**src/rtl/boundary_cell_param.sv**
```systemverilog
// ============================================================================
//  Module      : boundary_cell_param
//  Description : Boundary ghost-cell for the grid edge of the physics
//                accelerator. Holds one cell value plus a DEPTH-stage history
//                and advances it on each simulation tick according to a
//                run-time boundary mode (Dirichlet, Neumann, periodic,
//                absorbing decay).
//  Revision    : 1.0 - initial parametrised release
// ----------------------------------------------------------------------------
//  Ports
//    Clk        in   1      system clock, rising edge
//    Reset      in   1      asynchronous active-high reset
//    Tick       in   1      simulation step enable (one Clk wide)
//    Init       in   1      load INIT_VAL into every history stage
//    Mode       in   2      00 Dirichlet, 01 Neumann, 10 periodic, 11 absorbing
//    INIT_VAL   in   WIDTH  initial / fixed boundary value
//    NEXT_VAL   in   WIDTH  adjacent interior cell (Neumann source)
//    WRAP_VAL   in   WIDTH  opposite-edge cell (periodic source)
//    GC_VAL     out  WIDTH  current ghost-cell value (stage 0)
//    GC_PREV    out  WIDTH  oldest history stage (stage DEPTH-1)
//    Valid      out  1      cell has been initialised
//    StepCount  out  CNT_W  ticks applied since the last Init (wrapping)
// ============================================================================
`default_nettype none

module boundary_cell_param #(
  parameter int WIDTH       = 8,
  parameter int DEPTH       = 2,
  parameter int DECAY_SHIFT = 2,
  parameter int CNT_W       = 16
) (
  input  logic             Clk,
  input  logic             Reset,
  input  logic             Tick,
  input  logic             Init,
  input  logic [1:0]       Mode,
  input  logic [WIDTH-1:0] INIT_VAL,
  input  logic [WIDTH-1:0] NEXT_VAL,
  input  logic [WIDTH-1:0] WRAP_VAL,
  output logic [WIDTH-1:0] GC_VAL,
  output logic [WIDTH-1:0] GC_PREV,
  output logic             Valid,
  output logic [CNT_W-1:0] StepCount
);

  localparam logic [1:0] MODE_DIRICHLET = 2'b00;
  localparam logic [1:0] MODE_NEUMANN   = 2'b01;
  localparam logic [1:0] MODE_PERIODIC  = 2'b10;
  localparam logic [1:0] MODE_ABSORB    = 2'b11;

  typedef enum logic [0:0] {
    ST_UNINIT = 1'b0,
    ST_RUN    = 1'b1
  } state_t;

  state_t           state_q;
  logic [WIDTH-1:0] hist_q [DEPTH];
  logic             valid_q;
  logic [CNT_W-1:0] cnt_q;

  logic [WIDTH-1:0] shifted_d;
  logic [WIDTH-1:0] decay_d;
  logic [WIDTH-1:0] new_val_d;

  // Absorbing decay: subtract h0 >> DECAY_SHIFT, but never less than 1 while
  // h0 is non-zero, so the value is guaranteed to reach 0 and then stick.
  // decay_d <= h0 always holds, so the subtraction cannot underflow.
  always_comb begin
    shifted_d = hist_q[0] >> DECAY_SHIFT;
    decay_d   = shifted_d;
    if ((shifted_d == '0) && (hist_q[0] != '0)) begin
      decay_d = {{(WIDTH-1){1'b0}}, 1'b1};
    end

    new_val_d = hist_q[0];
    case (Mode)
      MODE_DIRICHLET: new_val_d = INIT_VAL;
      MODE_NEUMANN:   new_val_d = NEXT_VAL;
      MODE_PERIODIC:  new_val_d = WRAP_VAL;
      MODE_ABSORB:    new_val_d = hist_q[0] - decay_d;
      default:        new_val_d = hist_q[0];
    endcase
  end

  // Single state machine: Reset > Init > Tick. A Tick coinciding with Init is
  // dropped, and Ticks before the first Init are ignored.
  always_ff @(posedge Clk or posedge Reset) begin
    if (Reset) begin
      state_q <= ST_UNINIT;
      valid_q <= 1'b0;
      cnt_q   <= '0;
      for (int k = 0; k < DEPTH; k++) begin
        hist_q[k] <= '0;
      end
    end else if (Init) begin
      state_q <= ST_RUN;
      valid_q <= 1'b1;
      cnt_q   <= '0;
      for (int k = 0; k < DEPTH; k++) begin
        hist_q[k] <= INIT_VAL;
      end
    end else if (Tick && (state_q == ST_RUN)) begin
      cnt_q     <= cnt_q + 1'b1;
      hist_q[0] <= new_val_d;
      for (int k = 1; k < DEPTH; k++) begin
        hist_q[k] <= hist_q[k-1];
      end
    end
  end

  assign GC_VAL    = hist_q[0];
  assign GC_PREV   = hist_q[DEPTH-1];
  assign Valid     = valid_q;
  assign StepCount = cnt_q;

endmodule

`default_nettype wire

```
**config.mk**
```make
export PLATFORM = ihp-sg13g2
export DESIGN_NAME = boundary_cell_param
export DESIGN_NICKNAME = d
export VERILOG_FILES = /design/src/rtl/boundary_cell_param.sv
export SDC_FILE = /design/constraint.sdc
export NUM_CORES = 1
export LEC_CHECK = 0
export BUFFER_PORTS_ARGS = -buffer_cell sg13g2_buf_1
export CAP_MARGIN = 30
export CORE_UTILIZATION = 54
export DETAILED_ROUTE_END_ITERATION = 7
export GPL_ROUTABILITY_DRIVEN = 0
export PLACE_DENSITY = 0.9
export SLEW_MARGIN = 25
export SYNTH_ARGS = -nofsm -noshare
export SYNTH_HDL_FRONTEND = slang
export SYNTH_SLANG_ARGS = --single-unit
```
**constraint.sdc**
```tcl
create_clock -name Clk -period 1.4 [get_ports Clk]
set_input_delay 0.14 -clock Clk [delete_from_list [all_inputs] [get_ports Clk]]
set_output_delay 0.14 -clock Clk [all_outputs]
set_load 0.01 [all_outputs]
```
==> results of run 1 <==
-- layout by cell type (no fill, tap or decap), drive strengths merged, types with 5 or more instances in the layout --
cell type	count
nor3	6
buf	103
nor2b	5
mux2	9
inv	15
nand2	26
a22oi	10
a21oi	20
o21ai	23
nor4	7
dfrbpq	33
nor2	25
nand2b	5
and2	9
xnor2	12
xor2	10
nand3	10
-- flip-flops by register name, summed over array words and instances (netlist names) --
register	flops
GC_PREV	8
Valid	1
StepCount	16
GC_VAL	8
-- per-stage QoR --
stage,instances,setup WS (ns),hold slack (ns),total power [uW],instance area [sq um]
floorplan,251,0.3028,0.2356,1618,3758
global placement,329,0.2328,0.3001,1732,4315
detailed placement,329,0.1382,0.3241,1743,4315
CTS,345,0.1202,0.09075,2234,4483
global route,345,0.01278,0.08015,2329,4483
finish,345,0.1186,0.1029,2227,4483
-- final timing paths --
path,depth (start not counted),start,end
setup reg to reg,6,StepCount[0]$_DFFE_PP0P_,StepCount[15]$_DFFE_PP0P_
hold / removal,3,INIT_VAL[2],GC_VAL[2]$_DFFE_PP0P_
hold reg to reg,2,GC_PREV[1]$_DFFE_PP0P_,GC_PREV[1]$_DFFE_PP0P_
min in group asynchronous,2,Reset,StepCount[10]$_DFFE_PP0P_
setup / recovery,6,StepCount[0]$_DFFE_PP0P_,StepCount[15]$_DFFE_PP0P_
max in group asynchronous,3,Reset,GC_VAL[3]$_DFFE_PP0P_
-- critical path: stages, from the launching register on --
cell and delay [ns]:
dfrbpq_1 0.24, nand3_1 0.16, nor4_1 0.33, and2_2 0.21, nand2_2 0.06, xor2_1 0.10
nor2_1 0.05
-- cell families after synthesis --
family                 count (synthesis)  synth area share
AO/OA/AOI/OAI                         59            0.1539
XOR/XNOR                              22           0.08499
buffers and inverters                 24           0.04539
flip-flops                            33            0.4303
multiplexers                           9           0.04346
AND/OR/NAND/NOR                      104            0.2419
-- power by group through the flow --
stage / combinational, uW / sequential [uW] / clock (uW)
after floorplan: 245 / 1370 / 0
after global placement: 361 / 1370 / 0
after detailed placement: 369 / 1370 / 0
after CTS: 373 / 1360 / 501
after global routing: 417 / 1370 / 547
final: 376 / 1360 / 491
-- metal layers --
layer   up-vias  track usage
Metal1     1079            -
Metal2      910       0.2253
Metal3       91       0.1270
Metal4        2     0.002710
Metal5        -            0
-- layout make-up --
type	count	area, sq um	area share
Sequential cell	33	1617	0.3606
Clock inverter	7	38.10	0.008499
Clock buffer	9	130.6	0.02914
Timing Repair Buffer	94	684.0	0.1526
Inverter	8	43.55	0.009713
Multi-Input combinational cell	194	1970	0.4395
==> impl_results.md, run 1 <==
* Starting Density at 0.5701
* Seq pwr share at 0.611
* Peak VDD IR at 0.003066 V
* WS Path Type: flip-flop to flip-flop
* Worst EP required at 1.50 ns
* Most common library cells after synthesis: 33 x dfrbpq_1, 25 x nand2_1, 25 x nor2_1
* Rows at 21
* Critical path data arrival time at 1.38 ns
* Unique masters post-synth at 30
* Reg clk slew, reported paths at 0.04 ns
* Tmin final at 1.281 ns
* DR iter-0 viols at 268
* # hold bufs at CTS at 0
* Core area at 6592 sq um
* Die Ht at 118.4 um
* Clk Latency, worst-skew pair at 0.22 ns
* Number of global-route vias before repair at 2050
* Die W at 118.4 um
* YS warnings at 1
* Dominant cells by area after synthesis: dfrbpq_1 43%, o21ai_1 5.6%, a21oi_1 4.8%, nand2_1 4.8%, nor2_1 4.8%
* Status: finished, final reports clean
* Routed WL at 8379 um
* First-pass GRT wire length at 13300 um
* CTS Root Cell: buf_4
* IO Count at 63
* Postcts setup bufs at 0
* Critical path launch point type: flip-flop
* Max layer used: Metal5
* Antenna Nets Post-Route at 0
* WL Metal4 at 553 um
* DP Wirelength at 6712 um
* Syn Area/Cell at 14.97 sq um
* Fin. max-slew vios at 0
* Clock power frac at 0.220
* Tap cells at 0
* Final setup fails at 0
* Relative slew slack at 0.8507
* Area leader, netlist: dfrbpq_1
* DR WL Metal3 at 3540 um
* Hold Crit Class: input pin to flip-flop
* Yosys top cell area share at 0.4303
* FF-to-FF setup slack at 0.12 ns
* Antenna violations before repair at 0
* Period Utilization, post-route at 0.9153
* Area growth from synthesis to layout at 19.31%
* PwrDens at 496.7 nW/um^2
* Critical path fanouts, max at 5
* DRC viols at 0
* Mapped cell area at 3758 sq um
* Final Core Density at 0.6802
* GRT Overall Usage at 0.08560
* Commonest register cell after synthesis: dfrbpq_1
* Layout Nets at 370
* Vias at 2082
* Sw Ratio at 0.2203
* Count leader, synth: dfrbpq_1
* DRT Pass-1 Iters at 4
* Final hold violations at 0
* Syn nets at 281
* Final setup TNS at 0 ns
* Max-fanout violation count at 0
* Post-CTS sizing at 0
* H-tree depth at 3
* Synth Register Bits at 33
* Avg Vias per Cell at 6.035
* LEAKAGE at 0.1548 uW
* CTS tree: built
* Max Freq at 780.4 MHz
* Die area at 14020 sq um
* CTS Buf Count at 9
* Mapped Cells at 251
* RSZ-0062 raised after global routing: false
* Max-Cap Viols at 0
* Gr ovfl total at 0
* Sw Pwr at 490.5 uW
* Cell-internal power at 1736 uW
* Clock buffer depth at 2
* Fillers at 328
* Share of layout cells above drive strength 1 at 0.03768
* Pin count of the biggest net entering global routing at 9
* Clock skew at 0.009911 ns
* CTS Sinks at 33
* Ant diodes at 0
* Logic pwr share at 0.169
* WL Metal2 at 4273 um
* Worst slew pin tran at 0.3743 ns
* Wire per inst at 24.29 um
* Sequential area share after synthesis at 0.4303
* IO Port Bufs at 62
* Worst setup EP type: flip-flop
(Power assumes the default switching activity.)
==> inputs of run 2 (changes only) <==
--- a/config.mk
+++ b/config.mk
@@ -6,11 +6,11 @@
 export NUM_CORES = 1
 export LEC_CHECK = 0
 export BUFFER_PORTS_ARGS = -buffer_cell sg13g2_buf_1
-export CAP_MARGIN = 30
-export CORE_UTILIZATION = 54
+export CORE_UTILIZATION = 58
+export CTS_CLUSTER_DIAMETER = 200
 export DETAILED_ROUTE_END_ITERATION = 7
 export GPL_ROUTABILITY_DRIVEN = 0
-export PLACE_DENSITY = 0.9
+export PLACE_DENSITY = 0.95
 export SLEW_MARGIN = 25
 export SYNTH_ARGS = -nofsm -noshare
 export SYNTH_HDL_FRONTEND = slang
==> constraint.sdc (replaced) <==
create_clock -name Clk -period 1.5 [get_ports Clk]
set_input_delay 0.15 -clock Clk [delete_from_list [all_inputs] [get_ports Clk]]
set_output_delay 0.15 -clock Clk [all_outputs]
set_load 0.01 [all_outputs]
==> run 2 against run 1 <==
Combinational power shrank 8.0%. Die area shrank 4.9%. Global-route usage grew 0.53 points. Sequential share of layout area grew 0.31 points. Register-to-register slack gained 0.14 ns.
==> impl_results.md, run 2 (same netlist as run 1, synthesis figures left out) <==
* Status: finished, final reports clean (unchanged)
* Finished Cell Area at 4445 sq um (was 4483 sq um)
* GRT Overall Usage at 0.09090 (was 0.08560)
* Gr ovfl total at 0 (unchanged)
* Worst slew pin tran at 0.2828 ns (was 0.3743 ns)
* Critical path launch point type: flip-flop (unchanged)
* Period Utilization, post-route at 0.8309 (was 0.9153)
* Hold Crit Class: input pin to flip-flop (unchanged)
* Max-fanout violation count at 0 (unchanged)
* Avg Vias per Cell at 6.294 (was 6.035)
* Most frequent cells in the layout: 89 x buf_1, 33 x dfrbpq_1, 25 x nand2_1, 25 x nor2_1, 23 x o21ai_1 (was 93 x buf_1, 33 x dfrbpq_1, 25 x nand2_1, 25 x nor2_1, 23 x o21ai_1)
* WL Metal4 at 732 um (was 553 um)
* Antenna Nets Post-Route at 0 (unchanged)
* Die W at 115.5 um (was 118.4 um)
* Die area at 13340 sq um (was 14020 sq um)
* Area of the multi-input gates at 1970 sq um (unchanged)
* Hold Slack at 0.1105 ns (was 0.1029 ns)
* Wire per inst at 25.34 um (was 24.29 um)
* Layout Nets at 365 (was 370)
* Rows at 20 (was 21)
* LEAKAGE at 0.1277 uW (was 0.1548 uW)
* Power Total at 2072 uW (was 2227 uW)
* Relative slew slack at 0.8872 (was 0.8507)
* CTS Root Cell: buf_4 (unchanged)
* Final setup TNS at 0 ns (unchanged)
* Register area at 1617 sq um (unchanged)
* Share of layout cells above drive strength 1 at 0.03529 (was 0.03768)
* IO Count at 63 (unchanged)
* Worst setup EP type: flip-flop (unchanged)
* Placed cell area at 4277 sq um (was 4315 sq um)
* CTS tree: built (unchanged)
* Postcts setup bufs at 0 (unchanged)
* Max layer used: Metal5 (unchanged)
* Final setup fails at 0 (unchanged)
* Clk Latency, worst-skew pair at 0.22 ns (about the same)
* Die Ht at 115.5 um (was 118.4 um)
* DR iter-0 viols at 169 (was 268)
* Ant diodes at 0 (unchanged)
* Most common cell after layout, fill and taps aside: buf_1 (unchanged)
* CP Buf/Inv Count at 0 (unchanged)
* IO Port Bufs at 62 (unchanged)
* PwrDens at 466.0 nW/um^2 (was 496.7 nW/um^2)
* Post-CTS sizing at 0 (unchanged)
* First-pass GRT wire length at 13750 um (was 13300 um)
* Final hold violations at 0 (unchanged)
* Tmin final at 1.246 ns (was 1.281 ns)
* # hold bufs at CTS at 0 (unchanged)
* DRT Pass-1 Iters at 4 (unchanged)
* Critical path fanouts, max at 5 (unchanged)
* Crit-path slowest cell: nor4_2 (was nor4_1)
* Critical path data arrival time at 1.35 ns (was 1.38 ns)
* Pin count of the biggest net entering global routing at 9 (unchanged)
* Routed WL at 8616 um (was 8379 um)
* CP max stage delay at 0.25 ns (was 0.33 ns)
* Clock skew at 0.006459 ns (was 0.009911 ns)
* Tap cells at 0 (unchanged)
* Cell mode on critical path: nand3_1
* Max-Cap Viols at 0 (unchanged)
* H-tree depth at 3 (unchanged)
* Reg clk slew, reported paths at 0.04 ns (about the same)
* WL Metal2 at 4351 um (was 4273 um)
* Cell family with most CP delay: simple AND/OR/NAND/NOR gates (unchanged)
* Fin. max-slew vios at 0 (unchanged)
* Core area at 6060 sq um (was 6592 sq um)
* Number of global-route vias before repair at 2134 (was 2050)
* Worst EP required at 1.60 ns (was 1.50 ns)
* DR WL Metal3 at 3470 um (was 3540 um)
* RSZ-0062 raised after global routing: false (unchanged)
* DP Wirelength at 6854 um (was 6712 um)
* Fillers at 268 (was 328)
* CTS Sinks at 33 (unchanged)
* Max Freq at 802.3 MHz (was 780.4 MHz)
* Antenna violations before repair at 0 (unchanged)
* WS Path Type: flip-flop to flip-flop (unchanged)
* Peak VDD IR at 0.002940 V (was 0.003066 V)
* FF-to-FF setup slack at 0.25 ns (was 0.12 ns)
* Vias at 2140 (was 2082)
* Starting Density at 0.6201 (was 0.5701)
* DRC viols at 0 (unchanged)
* Max FFs per register at 16 (unchanged)
* CTS Buf Count at 9 (unchanged)
* Clock buffer depth at 2 (unchanged)
* Worst path cell trace: nand3_1 -> or2_1 -> nor4_2 -> nand3_1 -> xor2_1 -> nor2_1 (was nand3_1 -> nor4_1 -> and2_2 -> nand2_2 -> xor2_1 -> nor2_1)
* Area growth from synthesis to layout at 18.30% (was 19.31%)
==> run 2: tightest hold or removal path, cell delays in order <==
cell and delay [ns]:
buf_1 0.07, nand2_1 0.04, o21ai_1 0.04
==> run 2: final timing paths <==
kind | start | endpoint | cells past startpoint
min | INIT_VAL[2] | GC_VAL[2]$_DFFE_PP0P_ | 3
min reg2reg | StepCount[13]$_DFFE_PP0P_ | StepCount[13]$_DFFE_PP0P_ | 2
min in group asynchronous | Reset | GC_VAL[6]$_DFFE_PP0P_ | 3
max | StepCount[0]$_DFFE_PP0P_ | StepCount[12]$_DFFE_PP0P_ | 6
max in group asynchronous | Reset | StepCount[2]$_DFFE_PP0P_ | 4
max reg2reg | StepCount[0]$_DFFE_PP0P_ | StepCount[12]$_DFFE_PP0P_ | 6
==> run 2: where the power goes <==
group	internal (uW)	switching [uW]	total [uW]
clock	234	220	453
sequential	1240	35.1	1270
combinational	146	200	346
==> run 2: layer usage <==
| layer | global-route usage | vias up |
|---|---|---|
| Metal5 | 0 | - |
| Metal4 | 0.006653 | 8 |
| Metal3 | 0.1265 | 119 |
| Metal2 | 0.2472 | 948 |
| Metal1 | - | 1065 |
==> run 2: per-stage QoR <==
| step | setup WS, ns | std cells | utilization |
|---|---|---|---|
| after detailed placement | 0.2774 | 324 | 0.7057 |
| after global routing | 0.1171 | 340 | 0.7335 |
| final | 0.2536 | 340 | 0.7335 |
| after CTS | 0.2507 | 340 | 0.7335 |
| after global placement | 0.3422 | 324 | 0.7057 |
| after floorplan | 0.4028 | 251 | - |
==> run 2: area by class of cell <==
type                    instances  area share
repair buffers                 89      0.1453
flip-flops and latches         33      0.3637
clock buffers                   9     0.02939
multi-input cells             194      0.4433
inverters                       8    0.009796
clock inverters                 7    0.008571
==> inputs of run 3 (changes only) <==
--- a/config.mk
+++ b/config.mk
@@ -6,11 +6,11 @@
 export NUM_CORES = 1
 export LEC_CHECK = 0
 export BUFFER_PORTS_ARGS = -buffer_cell sg13g2_buf_1
-export CORE_UTILIZATION = 58
+export CORE_UTILIZATION = 54
 export CTS_CLUSTER_DIAMETER = 200
 export DETAILED_ROUTE_END_ITERATION = 7
 export GPL_ROUTABILITY_DRIVEN = 0
-export PLACE_DENSITY = 0.95
+export PLACE_DENSITY = 0.9
 export SLEW_MARGIN = 25
 export SYNTH_ARGS = -nofsm -noshare
 export SYNTH_HDL_FRONTEND = slang
==> constraint.sdc (replaced) <==
create_clock -name Clk -period 1.2 [get_ports Clk]
set_input_delay 0.12 -clock Clk [delete_from_list [all_inputs] [get_ports Clk]]
set_output_delay 0.12 -clock Clk [all_outputs]
set_load 0.01 [all_outputs]
==> run 3 against run 2 <==
First-iteration DRC count rose by 47%. Die area rose by 5.1%. Wire length rose by 2.6%. Global-route usage fell by 0.30 points. Total power rose by 27%. Setup slack got worse by 0.20 ns. Fmax rose by 8.4%. Register-to-register slack got worse by 0.20 ns. Largest cell class unchanged. Highest routed layer unchanged.
==> impl_results.md, run 3 (same netlist as run 1, synthesis figures left out) <==
* Tmin final at 1.150 ns (was 1.246 ns)
* Die Ht at 118.4 um (was 115.5 um)
* Share of layout cells above drive strength 1 at 0.05352 (was 0.03529)
* PwrDens at 570.5 nW/um^2 (was 466.0 nW/um^2)
* RSZ-0062 raised after global routing: false (unchanged)
* DRT Pass-1 Iters at 4 (unchanged)
* Period Utilization, post-route at 0.9582 (was 0.8309)
* DP Wirelength at 6807 um (was 6854 um)
* Sw Ratio at 0.2237 (was 0.2196)
* Die area at 14020 sq um (was 13340 sq um)
* Peak VDD IR at 0.007623 V (was 0.002940 V)
* Clock buffer depth at 2 (unchanged)
* CTS tree: built (unchanged)
* Cell-internal power at 2035 uW (was 1617 uW)
* R2R depth at 6 (unchanged)
* Crit-path slowest cell: dfrbpq_1 (was nor4_2)
* Worst hold endpoint: GC_PREV[7]$_DFFE_PP0P_ (was GC_VAL[2]$_DFFE_PP0P_)
* Fin. max-slew vios at 0 (unchanged)
* Worst path cell trace: inv_1 -> a21o_1 -> a221oi_1 -> xnor2_1 -> o21ai_1 -> nand3_1 (was nand3_1 -> or2_1 -> nor4_2 -> nand3_1 -> xor2_1 -> nor2_1)
* FF-to-FF setup slack at 0.05 ns (was 0.25 ns)
* Max Freq at 869.7 MHz (was 802.3 MHz)
* LEAKAGE at 0.1476 uW (was 0.1277 uW)
* CP max stage delay at 0.24 ns (was 0.25 ns)
* Relative slew slack at 0.9079 (was 0.8872)
* Antenna Nets Post-Route at 0 (unchanged)
* Logic pwr share at 0.175 (was 0.167)
* Critical path launch point type: flip-flop (unchanged)
* R2R Path End: GC_VAL[4]$_DFFE_PP0P_ (was StepCount[12]$_DFFE_PP0P_)
* Vias at 2175 (was 2140)
* FF-to-FF Start: GC_VAL[5]$_DFFE_PP0P_ (was StepCount[0]$_DFFE_PP0P_)
* Area growth from synthesis to layout at 22.31% (was 18.30%)
* Starting Density at 0.5701 (was 0.6201)
* Hold_sp: INIT_VAL[7] (was INIT_VAL[2])
* Critical path fanouts, max at 6 (was 5)
* WS Path Type: flip-flop to flip-flop (unchanged)
* Worst setup EP type: flip-flop (unchanged)
* Sw Pwr at 586.4 uW (was 454.8 uW)
* Final setup TNS at 0 ns (unchanged)
* Core area at 6592 sq um (was 6060 sq um)
* Max FFs per register at 16 (unchanged)
* Number of global-route vias before repair at 2211 (was 2134)
* Final hold violations at 0 (unchanged)
* DR iter-0 viols at 248 (was 169)
* Cell family with most CP delay: compound AO/OA/AOI/OAI gates (was simple AND/OR/NAND/NOR gates)
* CTS Sinks at 33 (unchanged)
* H-tree depth at 3 (unchanged)
* Final WS setup at 0.05017 ns (was 0.2536 ns)
* Worst EP required at 1.30 ns (was 1.60 ns)
* IO Count at 63 (unchanged)
* Die W at 118.4 um (was 115.5 um)
* Routed WL at 8837 um (was 8616 um)
* DRC viols at 0 (unchanged)
* Reg clk slew, reported paths at 0.04 ns (about the same)
* GRT Overall Usage at 0.08787 (was 0.09090)
* Wire per inst at 24.89 um (was 25.34 um)
* Layout Nets at 380 (was 365)
* CTS Root Cell: buf_4 (unchanged)
* Critical path data arrival time at 1.25 ns (was 1.35 ns)
* Status: finished, final reports clean (unchanged)
* Avg Vias per Cell at 6.127 (was 6.294)
* Gr ovfl total at 0 (unchanged)
* Most frequent cells in the layout: 98 x buf_1, 33 x dfrbpq_1, 25 x nand2_1, 25 x nor2_1, 23 x o21ai_1 (was 89 x buf_1, 33 x dfrbpq_1, 25 x nand2_1, 25 x nor2_1, 23 x o21ai_1)
* Max-fanout violation count at 0 (unchanged)
* Pin count of the biggest net entering global routing at 9 (unchanged)
* Most common cell after layout, fill and taps aside: buf_1 (unchanged)
* Ant diodes at 0 (unchanged)
* CP Buf/Inv Count at 1 (was 0)
* First-pass GRT wire length at 13750 um (unchanged)
* Tap cells at 0 (unchanged)
* Clk Latency, worst-skew pair at 0.22 ns (about the same)
* Final Core Density at 0.6972 (was 0.7335)
* IO Port Bufs at 62 (unchanged)
* CTS Buf Count at 9 (unchanged)
* Final setup fails at 0 (unchanged)
* Hold Slack at 0.08228 ns (was 0.1105 ns)
* Seq pwr share at 0.604 (was 0.614)
* Max-Cap Viols at 0 (unchanged)
* Hold Crit Class: input pin to flip-flop (unchanged)
* Non-filler cells, final at 355 (was 340)
* Setup WS pre-CTS at 0.02911 ns (was 0.2774 ns)
* Worst slew pin tran at 0.2311 ns (was 0.2828 ns)
* Hold path cells at 3 (unchanged)
* Antenna violations before repair at 0 (unchanged)
* Clock power frac at 0.221 (was 0.219)
* Rows at 21 (was 20)
* Cells after DPL at 337 (was 324)
* Clock skew at 0.006011 ns (was 0.006459 ns)
run 3: power by group through the flow:
| stage | registers [uW] | clock network, uW | logic, uW |
|---|---|---|---|
| 2_1_floorplan | 1600 | 0 | 286 |
| 5_1_grt | 1590 | 637 | 507 |
| 4_1_cts | 1580 | 582 | 453 |
| 6_report | 1580 | 581 | 459 |
| 3_3_place_gp | 1600 | 0 | 438 |
| 3_5_place_dp | 1600 | 0 | 448 |
run 3: worst max path at each step:
stage | from | to | slack (ns) | depth (start not counted)
final | GC_VAL[5]$_DFFE_PP0P_ | GC_VAL[4]$_DFFE_PP0P_ | 0.05 | 6
after global placement | StepCount[2]$_DFFE_PP0P_ | StepCount[12]$_DFFE_PP0P_ | 0.14 | 6
after detailed placement | StepCount[2]$_DFFE_PP0P_ | StepCount[12]$_DFFE_PP0P_ | 0.03 | 6
after global routing | GC_VAL[1]$_DFFE_PP0P_ | GC_VAL[3]$_DFFE_PP0P_ | 0.006 | 6
after floorplan | StepCount[0]$_DFFE_PP0P_ | StepCount[15]$_DFFE_PP0P_ | 0.10 | 6
after CTS | StepCount[2]$_DFFE_PP0P_ | StepCount[12]$_DFFE_PP0P_ | 0.02 | 6
run 3: cell type report:
cell class / count / area [sq um]
sequential: 33 / 1617
inverter: 8 / 43.55
multi-input combinational: 194 / 1981
clock buffer: 9 / 130.6
clock inverter: 7 / 38.10
fill: 331 / 1996
timing repair buffer: 104 / 785.6
run 3: per-layer routing:
metal / wire, um / share of wire / track usage / up-vias
Metal5: 24 / 0.0027 / 0 / -
Metal4: 552 / 0.062 / 0.001694 / 2
Metal3: 3776 / 0.43 / 0.1342 / 83
Metal2: 4483 / 0.51 / 0.2273 / 990
Metal1: - / - / - / 1100
run 3: worst min-delay path, cell delays in order:
cell,delay (ns)
buf_1,0.07
nand2_1,0.04
o21ai_1,0.04
run 3: repair_timing:
item,CTS,global route
setup buffers,0,2
hold buffers,0,0
gates resized for setup,0,3
endpoints found under the setup margin,0,4
run 3: stage by stage:
stage / total power, uW / cell area [sq um]
global placement: 2034 / 4398
global route: 2731 / 4596
floorplan: 1888 / 3758
CTS: 2617 / 4567
detailed placement: 2045 / 4398
finish: 2622 / 4596
